**config.mk**
```make
export PLATFORM = ihp-sg13g2
export DESIGN_NAME = instr_queue
export DESIGN_NICKNAME = d
export VERILOG_FILES = /design/src/rtl/rv_pkg.sv /design/src/rtl/instr_queue_mem.sv /design/src/rtl/instr_queue.sv
export SDC_FILE = /design/constraint.sdc
export NUM_CORES = 1
export LEC_CHECK = 0
export BUFFER_PORTS_ARGS = -buffer_cell sg13g2_buf_2
export CAP_MARGIN = 40
export CORE_ASPECT_RATIO = 1.4
export CORE_MARGIN = 20
export CORE_UTILIZATION = 60
export CTS_CLUSTER_SIZE = 8
export DETAILED_ROUTE_END_ITERATION = 8
export GPL_TIMING_DRIVEN = 0
export PLACE_DENSITY = 0.84
export SYNTH_ARGS = -nofsm -noshare
export SYNTH_HDL_FRONTEND = slang
export SYNTH_SLANG_ARGS = --single-unit
```
**constraint.sdc**
```tcl
create_clock -name i_clk -period 1.9 [get_ports i_clk]
set_input_delay 0.19 -clock i_clk [delete_from_list [all_inputs] [get_ports i_clk]]
set_output_delay 0.19 -clock i_clk [all_outputs]
set_load 0.01 [all_outputs]
```
**src/rtl/rv_pkg.sv**
```systemverilog
// Shared definitions for the fetch/decode boundary: NOP bubble encoding and
// the layout of one buffered instruction-queue entry.
package rv_pkg;

  localparam int XLEN = 32;
  localparam logic [XLEN-1:0] NOP_INSTR = 32'h0000_0013;

  // Entry layout, MSB to LSB: {instr, addr, incr_addr}
  localparam int ENTRY_W   = 3 * XLEN;
  localparam int INSTR_LSB = 2 * XLEN;
  localparam int ADDR_LSB  = XLEN;
  localparam int INCR_LSB  = 0;

  typedef logic [ENTRY_W-1:0] entry_t;

  function automatic entry_t pack_entry(input logic [XLEN-1:0] instr,
                                        input logic [XLEN-1:0] addr,
                                        input logic [XLEN-1:0] incr_addr);
    return {instr, addr, incr_addr};
  endfunction

endpackage

```
**src/rtl/instr_queue_mem.sv**
```systemverilog
// Entry storage for instr_queue: one synchronous write port and one
// asynchronous read port. The array carries no reset.
module instr_queue_mem
  import rv_pkg::*;
#(
  parameter int DEPTH = 4,
  parameter int AW    = $clog2(DEPTH)
) (
  input  logic          i_clk,
  input  logic          i_we,
  input  logic [AW-1:0] i_waddr,
  input  entry_t        i_wdata,
  input  logic [AW-1:0] i_raddr,
  output entry_t        o_rdata
);

  entry_t mem_q [DEPTH];

  always_ff @(posedge i_clk) begin
    if (i_we) begin
      mem_q[i_waddr] <= i_wdata;
    end
  end

  assign o_rdata = mem_q[i_raddr];

endmodule

```
**src/rtl/instr_queue.sv**
```systemverilog
// Fetch-to-decode instruction queue: circular buffer with valid/ready on both
// sides, whole-queue flush, and a NOP bubble presented while empty.
module instr_queue
  import rv_pkg::*;
#(
  parameter int DEPTH = 4
) (
  input  logic                     i_clk,
  input  logic                     i_rst,
  input  logic                     i_in_valid,
  output logic                     o_in_ready,
  input  logic [31:0]              i_instr,
  input  logic [31:0]              i_instr_addr,
  input  logic [31:0]              i_incr_instr_addr,
  input  logic                     i_flush,
  output logic                     o_valid,
  input  logic                     i_ready,
  output logic [31:0]              o_instr,
  output logic [31:0]              o_instr_addr,
  output logic [31:0]              o_incr_instr_addr,
  output logic [$clog2(DEPTH):0]   o_count
);

  localparam int AW = $clog2(DEPTH);
  localparam int CW = AW + 1;

  logic [AW-1:0] wr_ptr_q, wr_ptr_d;
  logic [AW-1:0] rd_ptr_q, rd_ptr_d;
  logic [CW-1:0] count_q, count_d;

  logic   full;
  logic   empty;
  logic   push;
  logic   pop;
  logic   mem_we;
  entry_t wr_entry;
  entry_t rd_entry;

  // Handshake depends only on registered occupancy; no full pass-through.
  assign full       = (count_q == CW'(DEPTH));
  assign empty      = (count_q == '0);
  assign o_in_ready = ~full;
  assign o_valid    = ~empty;
  assign o_count    = count_q;

  assign push     = i_in_valid & o_in_ready;
  assign pop      = o_valid & i_ready;
  assign mem_we   = push & ~i_flush;
  assign wr_entry = pack_entry(i_instr, i_instr_addr, i_incr_instr_addr);

  always_comb begin
    wr_ptr_d = wr_ptr_q;
    rd_ptr_d = rd_ptr_q;
    count_d  = count_q;
    if (i_flush) begin
      wr_ptr_d = '0;
      rd_ptr_d = '0;
      count_d  = '0;
    end else begin
      if (push) begin
        wr_ptr_d = wr_ptr_q + AW'(1);
      end
      if (pop) begin
        rd_ptr_d = rd_ptr_q + AW'(1);
      end
      case ({push, pop})
        2'b10:   count_d = count_q + CW'(1);
        2'b01:   count_d = count_q - CW'(1);
        default: count_d = count_q;
      endcase
    end
  end

  always_ff @(posedge i_clk) begin
    if (i_rst) begin
      wr_ptr_q <= '0;
      rd_ptr_q <= '0;
      count_q  <= '0;
    end else begin
      wr_ptr_q <= wr_ptr_d;
      rd_ptr_q <= rd_ptr_d;
      count_q  <= count_d;
    end
  end

  instr_queue_mem #(
    .DEPTH (DEPTH),
    .AW    (AW)
  ) u_mem (
    .i_clk   (i_clk),
    .i_we    (mem_we),
    .i_waddr (wr_ptr_q),
    .i_wdata (wr_entry),
    .i_raddr (rd_ptr_q),
    .o_rdata (rd_entry)
  );

  // Stale storage must never leak to decode while empty.
  always_comb begin
    o_instr           = NOP_INSTR;
    o_instr_addr      = '0;
    o_incr_instr_addr = '0;
    if (o_valid) begin
      o_instr           = rd_entry[INSTR_LSB +: XLEN];
      o_instr_addr      = rd_entry[ADDR_LSB  +: XLEN];
      o_incr_instr_addr = rd_entry[INCR_LSB  +: XLEN];
    end
  end

endmodule

```
==> results of run 1 <==
[layout by cell type, fill, tap and decap left out, types with 2 or more instances in the layout]
master | netlist | routed
tiehi | 1 | 393
dfrbpq_1 | 393 | 392
mux2_1 | 384 | 384
buf_2 | 19 | 248
mux4_1 | 96 | 96
and2_1 | 95 | 95
buf_16 | 10 | 67
buf_1 | 15 | 40
buf_4 | 25 | 36
buf_8 | 13 | 28
nor2_1 | 7 | 7
inv_1 | 6 | 6
or2_1 | 4 | 4
nand2_1 | 4 | 4
o21ai_1 | 4 | 4
a21oi_1 | 4 | 4
nor3_1 | 4 | 3
or4_1 | 2 | 2
nor4_2 | 2 | 2
and3_1 | 2 | 2
xor2_1 | 2 | 2
nor2b_1 | 2 | 2
nand3_1 | 2 | 2
[what timing repair did]
action / CTS / global route
endpoints found under the setup margin: 219 / 167
setup buffers: 1 / 0
gates resized for setup: 50 / 23
hold buffers: 0 / 0
[metal layers]
metal	vias to the layer above	part of all wire, %
Metal5	-	0
Metal4	0	1.3
Metal3	91	41
Metal2	4697	57
Metal1	5535	-
[flip-flops by register name, indices dropped and copies added, names as in the netlist, named ones only]
signal / count
u_mem.mem_q: 384
wr_ptr_q: 2
o_count: 3
rd_ptr_q: 2
[through the flow]
step                      worst slack [ns]  hold WS [ns]  cells
after floorplan                     0.6605        0.2985   1493
after CTS                         0.001483       0.02879   1832
after global placement              0.3049        0.3075   1693
after global routing               0.02505       0.01666   1831
after detailed placement           -0.3027        0.3092   1764
final                               0.1414       0.06078   1831
[power by group through the flow]
stage	clock network [mW]	registers (mW)	logic [mW]
after floorplan	0	13.1	1.25
after global placement	0	13.2	1.55
after detailed placement	0	13.3	1.62
after CTS	7.11	13.2	1.65
after global routing	7.40	13.3	1.80
final	7.07	13.2	1.66
[kinds of logic after synthesis]
kind of cell	synth area share (%)
simple gates	3.591
buf+inv	4.403
other cells	0.02224
mux	32.56
xor+xnor	0.1334
compound gates	0.3058
flops	58.99
[final cells by class]
type / instances / share of cell area (%)
flip-flops and latches: 393 / 47.12
multi-input cells: 619 / 29.24
tie cells: 393 / 6.980
clock buffers: 66 / 6.847
repair buffers: 272 / 6.190
plain buffers: 81 / 3.512
inverters: 6 / 0.09325
clock inverters: 1 / 0.01332
[final timing paths]
kind                            depth (start not counted)                           end  slack (ns)
worst min register to register                          1  u_mem.mem_q[3][37]$_DFFE_PP_        0.31
worst max register to register                         11  u_mem.mem_q[3][90]$_DFFE_PP_        0.14
worst min-delay path                                    2  u_mem.mem_q[2][51]$_DFFE_PP_        0.06
worst max-delay path                                    8               o_instr_addr[8]        0.14
==> results.toml, run 1 <==
[logic_synthesis]
synthTopCellsByCount = "dfrbpq_1, mux2_1, mux4_1, and2_1, buf_4"
syn_area_sq_mm = 0.03264
ys_seq_area_share_pct = 58.99
synth_seq_cells = 393
synth.area.top_cells = "dfrbpq_1, mux2_1, mux4_1"
synth_top_area_share_pct = 58.99
synth_cells = 1101
avgSynthCellArea_sq_um = 29.64
synth_most_common_cell = "dfrbpq_1"
synthFlopType = "dfrbpq_1"
yosys_warnings = 1
yosys.area.top_type = "dfrbpq_1"
yosysUniqueCellTypes = 28

[placed_design]
placed_area_sq_mm = 0.03781
port_buffers = 200
place.gp.congestion = 0.5162
dp_hpwl_um = 44890

[sta]
tightestPinTransition_ns = 0.3088
hold_viol = 0
fin_skew_ns = 0.01049
setup_viol = 0
slew_headroom_pct = 87.68
fin_crit_sh_pct = 92.56
report.final.slew_viol_count = 0
fin_tns_setup_ns = 0
rsz0062_at_grt = "no"
drv_fanout = 0
period_needed_ns = 1.759
max_freq_ghz = 0.5686

[drt]
vias = 10323
first_pass_iters = 4
drc_errors = 0
wl_metal3_um = 24630
routed_wl_um = 59630
metal4_length_um = 751
drtIter0Drc = 449
via_per_inst = 5.638
drt-metal2-wl_um = 34250
ant_nets = 0
wl_per_cell_um = 32.57

[die]
start_util_pct = 60.93
rows = 72
n_tap_cell = 0
fp.dieH_um = 316.0
io_pins = 202
die_w_um = 237.1
core_area_sq_mm = 0.05356
fp.dieArea_sq_mm = 0.07492

[power]
power_frac_comb_pct = 7.6
switchingPower_mw = 3.401
p_leak_nw = 1142
clockPowerShare_pct = 32.2
fin_total_pwr_mw = 21.94
power_density_mw_per_mm2 = 537.0
peakVddDrop_v = 0.007937
switching_share_pct = 15.50
power_frac_seq_pct = 60.2
internal_power_mw = 18.54

[setup_path]
crit_buf_inv = 6
critPathMaxFanout = 8
reg2reg_from = "o_count[2]$_SDFFE_PP0P_"
crit_type = "reg2out"
max_stage_delay_ns = 0.24
critPathTopFamily = "buffers and inverters"
critPathLaunchType = "flop"
crit_chain = "buf_2 > buf_8 > buf_8 > buf_2 > buf_8 > mux4_1 > and2_1 > buf_2"
end_kind = "primary output"
crit_required_ns = 1.71
critical_path_arrival_ns = 1.57
crit_path_top_delay_cell = "mux4_1"

[cells_and_area]
final_core_util_pct = 76.29
drive_above_1_share_pct = 21.03
fin_nets = 1926
diodes = 0
multiInputGateArea_sq_mm = 0.01195
stdcell_area_sq_mm = 0.04086
areaGrowthSynthToFinish_pct = 25.19
nFillCells = 1948
register_area_sq_mm = 0.01925

[clocking]
clk_latency_ns = 0.35
htreeDepth = 3
cts_buffer_depth = 3
clock-sinks = 393
tritoncts = "built"
cts_root_buf = "buf_8"
tritoncts.num_buffers = 59
clkTransAtPathRegs_ns = 0.03

[grt]
grt_pass1_wl_um = 89000
antenna_found_initial = 0
metal4_usage_pct = 0.09844
grt_use_metal3_pct = 15.48
overflow = 0
grt_usage_pct = 10.41
grt_util_metal2_pct = 27.22
grt_start_max_net_pins = 9
top_usage_layer = "Metal2"
grt_pass1_vias = 11681

[worst_hold_path]
min_path_type = "in2reg"
hp-start = "i_instr_addr[19]"

[flow_run]
maxCapViolCount = 0

[status]
outcome = "finished clean"
(Power assumes the default switching activity.)
==> run 2, diff against run 1 <==
--- a/config.mk
+++ b/config.mk
@@ -9,11 +9,13 @@
 export CAP_MARGIN = 40
 export CORE_ASPECT_RATIO = 1.4
 export CORE_MARGIN = 20
-export CORE_UTILIZATION = 60
+export CORE_UTILIZATION = 54
 export CTS_CLUSTER_SIZE = 8
 export DETAILED_ROUTE_END_ITERATION = 8
 export GPL_TIMING_DRIVEN = 0
-export PLACE_DENSITY = 0.84
+export HOLD_SLACK_MARGIN = 0.08
+export PLACE_DENSITY = 0.77
+export RECOVER_POWER = 50
 export SYNTH_ARGS = -nofsm -noshare
 export SYNTH_HDL_FRONTEND = slang
 export SYNTH_SLANG_ARGS = --single-unit
==> run 2 against run 1 <==
Compared with the run above: critical path depth rose by 3; worst setup slack got worse by 0.026 ns; first-iteration DRC count grew 8.7%; register-to-register slack lost 0.03 ns; largest power group unchanged; highest routed layer unchanged.
==> results.toml, run 2 (synthesis gave the netlist of run 1 again) <==
[drt]
wl_per_cell_um = 32.88
first_pass_iters = 4
routed_wl_um = 60510
ant_nets = 0
drtIter0Drc = 488
vias = 10524
drc_errors = 0
via_per_inst = 5.720

[sta]
period_needed_ns = 1.784
slew_headroom_pct = 87.70
setup_viol = 0
hold_viol = 0
max_freq_ghz = 0.5605
fin_skew_ns = 0.004358
tightestPinTransition_ns = 0.3084
hold_slack_ns = 0.1221
drv_fanout = 0
worst_slack_ns = 0.1158
fin_crit_sh_pct = 93.91
report.final.slew_viol_count = 0
rsz0062_at_grt = "no"
fin_tns_setup_ns = 0

[setup_path]
crit_path_top_delay_cell = "dfrbpq_1"
critPathLaunchType = "flop"
crit_required_ns = 2.06
worstRegToRegCells = 11
rr_endpoint = "u_mem.mem_q[0][39]$_DFFE_PP_"
critical_path_arrival_ns = 1.94
critPathMaxFanout = 8
max_stage_delay_ns = 0.20
reg2reg_from = "o_count[2]$_SDFFE_PP0P_"
crit_type = "reg2reg"
rrSetupSlack_ns = 0.12
crit_buf_inv = 7
cp_common_cell = "buf_4"
crit_chain = "buf_8 > nor2b_2 > a21o_1 > buf_4 > or4_1 > buf_4 > buf_16 > buf_4 > buf_1 > buf_2 > mux2_1"
end_kind = "flop"
critPathTopFamily = "buffers and inverters"

[die]
rows = 76
die_w_um = 247.8
fp.dieArea_sq_mm = 0.08199
n_tap_cell = 0
fp.dieH_um = 330.9
core_area_sq_mm = 0.05957
start_util_pct = 54.79
io_pins = 202

[placed_design]
port_buffers = 200
dp_slack_ns = -0.3407
dp_hpwl_um = 45560
place.gp.congestion = 0.5218

[worst_hold_path]
hold_depth = 2
hold_end = "u_mem.mem_q[1][13]$_DFFE_PP_"
hp-start = "i_incr_instr_addr[13]"
min_path_type = "in2reg"

[power]
power_density_mw_per_mm2 = 547.2
fin_total_pwr_mw = 22.37
peakVddDrop_v = 0.009007
p_leak_nw = 1506

[cells_and_area]
final_cell_mix = "tiehi, dfrbpq_1, mux2_1"
drive_above_1_share_pct = 18.70
nFillCells = 2485
diodes = 0
largest_register_ffs = 384
final_core_util_pct = 68.63
fin_nets = 1935
regMostFlops = "u_mem.mem_q"
areaGrowthSynthToFinish_pct = 25.27
final_common_cell = "tiehi"

[clocking]
clk_latency_ns = 0.28
clkTransAtPathRegs_ns = 0.03
tritoncts = "built"
htreeDepth = 3
cts_root_buf = "buf_16"
cts_buffer_depth = 3
clock-sinks = 393
tritoncts.num_buffers = 59

[grt]
grt_pass1_wl_um = 89750
grt_start_max_net_pins = 9
overflow = 0
grt_usage_pct = 9.634
grt_pass1_vias = 11806
antenna_found_initial = 0

[status]
outcome = "finished clean"

[flow_run]
maxCapViolCount = 0
run 2: per-stage QoR:
step                      instance area (sq um)  instances
after floorplan                           35480       1493
after CTS                                 40990       1834
after global routing                      40890       1840
final                                     40890       1840
after detailed placement                  37810       1764
after global placement                    37300       1693
run 2: metal layers:
metal | wire [um] | GRT usage, %
Metal5 | 0 | 0
Metal4 | 658 | 0.09131
Metal3 | 25340 | 14.59
Metal2 | 34510 | 25.05
run 2: worst max-delay path by stage:
| stage | startpoint | end | slack, ns | cells past startpoint |
|---|---|---|---|---|
| after global placement | o_count[2]$_SDFFE_PP0P_ | o_incr_instr_addr[16] | 0.27 | 7 |
| after CTS | o_count[0]$_SDFFE_PP0P_ | o_incr_instr_addr[16] | 0.002 | 9 |
| final | o_count[2]$_SDFFE_PP0P_ | u_mem.mem_q[0][39]$_DFFE_PP_ | 0.12 | 11 |
| after global routing | o_count[0]$_SDFFE_PP0P_ | o_instr_addr[22] | 0.002 | 9 |
| after detailed placement | flop | o_instr_addr[25] | -0.34 | 8 |
| after floorplan | o_count[2]$_SDFFE_PP0P_ | u_mem.mem_q[0][27]$_DFFE_PP_ | 0.66 | 9 |
run 2: cell type report:
class | instances | area [sq um] | share of cell area, %
Buffer | 81 | 1145 | 2.800
Clock buffer | 66 | 2994 | 7.322
Clock inverter | 1 | 5.443 | 0.01331
Inverter | 6 | 38.10 | 0.09319
Multi-Input combinational cell | 619 | 11950 | 29.22
Sequential cell | 393 | 19250 | 47.09
Tie cell | 393 | 2852 | 6.976
Timing Repair Buffer | 281 | 2649 | 6.479
run 2: timing repair:
| item | 4_1_cts | 5_1_grt |
|---|---|---|
| setup buffers | 1 | 0 |
| gates resized for setup | 41 | 23 |
| pin swaps | 1 | 0 |
| setup endpoints to repair | 215 | 158 |
| hold buffers | 3 | 6 |
| hold endpoints to repair | 5 | 6 |
run 2: power by group:
group          switching (mW)  internal, mW  total [mW]
combinational           0.560          1.08        1.64
clock                    2.49          5.04        7.53
sequential              0.415          12.8        13.2
==> run 3, diff against run 2 <==
--- a/config.mk
+++ b/config.mk
@@ -10,6 +10,7 @@
 export CORE_ASPECT_RATIO = 1.4
 export CORE_MARGIN = 20
 export CORE_UTILIZATION = 54
+export CTS_BUF_LIST = sg13g2_buf_8
 export CTS_CLUSTER_SIZE = 8
 export DETAILED_ROUTE_END_ITERATION = 8
 export GPL_TIMING_DRIVEN = 0
==> run 3 against run 2 <==
Compared with the run above: via count up 2.4%; critical path depth is the same; die area is the same; cell count grew 4.5%; sequential power about the same; highest routed layer unchanged.
==> results.toml, run 3 (synthesis gave the netlist of run 1 again) <==
[die]
fp.dieH_um = 330.9
fp.dieArea_sq_mm = 0.08199
n_tap_cell = 0
io_pins = 202
core_area_sq_mm = 0.05957
rows = 76
start_util_pct = 54.79
die_w_um = 247.8

[grt]
grt_usage_pct = 9.633
grt_pass1_wl_um = 90550
overflow = 0
antenna_found_initial = 0
grt_start_max_net_pins = 9
grt_pass1_vias = 12093

[sta]
period_needed_ns = 1.788
setup_viol = 0
hold_slack_ns = 0.1114
fin_crit_sh_pct = 94.10
hold_viol = 0
fin_tns_setup_ns = 0
drv_fanout = 0
report.final.slew_viol_count = 0
fin_skew_ns = 0.01331
max_freq_ghz = 0.5593
tightestPinTransition_ns = 0.3090
slew_headroom_pct = 87.68
rsz0062_at_grt = "no"
worst_slack_ns = 0.1122

[cells_and_area]
final_cell_mix = "dfrbpq_1, tiehi, mux2_1"
register_area_sq_mm = 0.01925
diodes = 0
areaGrowthSynthToFinish_pct = 24.81
nFillCells = 2533
multiInputGateArea_sq_mm = 0.01193
drive_above_1_share_pct = 17.99
regMostFlops = "u_mem.mem_q"
fin_nets = 2018
stdcell_count = 1923
largest_register_ffs = 384

[clocking]
clk_latency_ns = 0.31
cts_root_buf = "buf_8"
cts_buffer_depth = 3
clkTransAtPathRegs_ns = 0.03
tritoncts = "built"
clock-sinks = 393
htreeDepth = 3
tritoncts.num_buffers = 59

[setup_path]
critPathLaunchType = "flop"
crit_type = "reg2reg"
crit_required_ns = 2.08
critPathMaxFanout = 8
critical_path_arrival_ns = 1.97
end_kind = "flop"

[power]
power_density_mw_per_mm2 = 478.8
peakVddDrop_v = 0.004675
p_leak_nw = 1492

[flow_run]
maxCapViolCount = 0

[worst_hold_path]
min_path_type = "in2reg"

[placed_design]
dp.cells = 1764
port_buffers = 200
dp_slack_ns = -0.3407
dp_hpwl_um = 45560
place.gp.congestion = 0.5218

[status]
outcome = "finished clean"

[drt]
ant_nets = 0
first_pass_iters = 4
vias = 10776
via_per_inst = 5.604
routed_wl_um = 60770
wl_per_cell_um = 31.60
drtIter0Drc = 421
drc_errors = 0
-- run 3: cell types whose count changed in the layout (fill, tap and decap cells not counted), sizes merged --
cell | before | now
inv | 7 | 8
dlygate4sd3 | 9 | 91
-- run 3: worst max-delay path, stage by stage, from the launching register on --
cell	delay [ns]
dfrbpq_1	0.19
buf_8	0.09
nor2b_2	0.09
a21o_1	0.12
buf_4	0.08
nor4_1	0.16
buf_4	0.20
buf_8	0.09
buf_4	0.15
buf_8	0.11
buf_2	0.17
mux2_1	0.20
-- run 3: where the power goes --
part,internal (mW),switching [mW]
combinational,1.16,0.577
sequential,12.8,0.416
clock,2.53,2.06
-- run 3: stage by stage --
step                area, sq um  util [%]  total power [mW]
finish                    40730     68.38             19.51
global route              40730     68.38             20.06
CTS                       40680     68.29             19.53
detailed placement        37810     63.47             14.90
global placement          37300     62.61             14.79
floorplan                 35480         -             14.37
-- run 3: layout make-up --
cell class                      count  share of cell area [%]
Timing Repair Buffer              363                   9.866
Multi-Input combinational cell    619                   29.28
Sequential cell                   393                   47.27
Clock buffer                       65                   3.764
Clock inverter                      2                 0.05791
Inverter                            6                 0.08463
Buffer                             82                   2.682
Tie cell                          393                   7.002
-- run 3: path summary, 6_finish.rpt --
path / startpoint / cells after the start / end / slack, ns
max: o_count[2]$_SDFFE_PP0P_ / 11 / u_mem.mem_q[2][75]$_DFFE_PP_ / 0.11
min: i_instr[24] / 2 / u_mem.mem_q[2][88]$_DFFE_PP_ / 0.11
max reg2reg: o_count[2]$_SDFFE_PP0P_ / 11 / u_mem.mem_q[2][75]$_DFFE_PP_ / 0.11
min reg2reg: u_mem.mem_q[2][16]$_DFFE_PP_ / 1 / u_mem.mem_q[2][16]$_DFFE_PP_ / 0.32
-- run 3: repair_timing --
action	4_1_cts	5_1_grt
pin swaps	1	0
setup buffers	1	0
cloned	0	0
endpoints found under the setup margin	226	141
gates resized for setup	50	22
hold endpoints to repair	191	43
hold buffers	70	21
-- run 3: routing by layer --
| layer | track usage, % | wire (um) | up-vias |
|---|---|---|---|
| Metal1 | - | - | 5707 |
| Metal2 | 24.94 | 34670 | 4996 |
| Metal4 | 0 | 555 | 0 |
| Metal3 | 14.74 | 25540 | 73 |
| Metal5 | 0 | 0 | - |
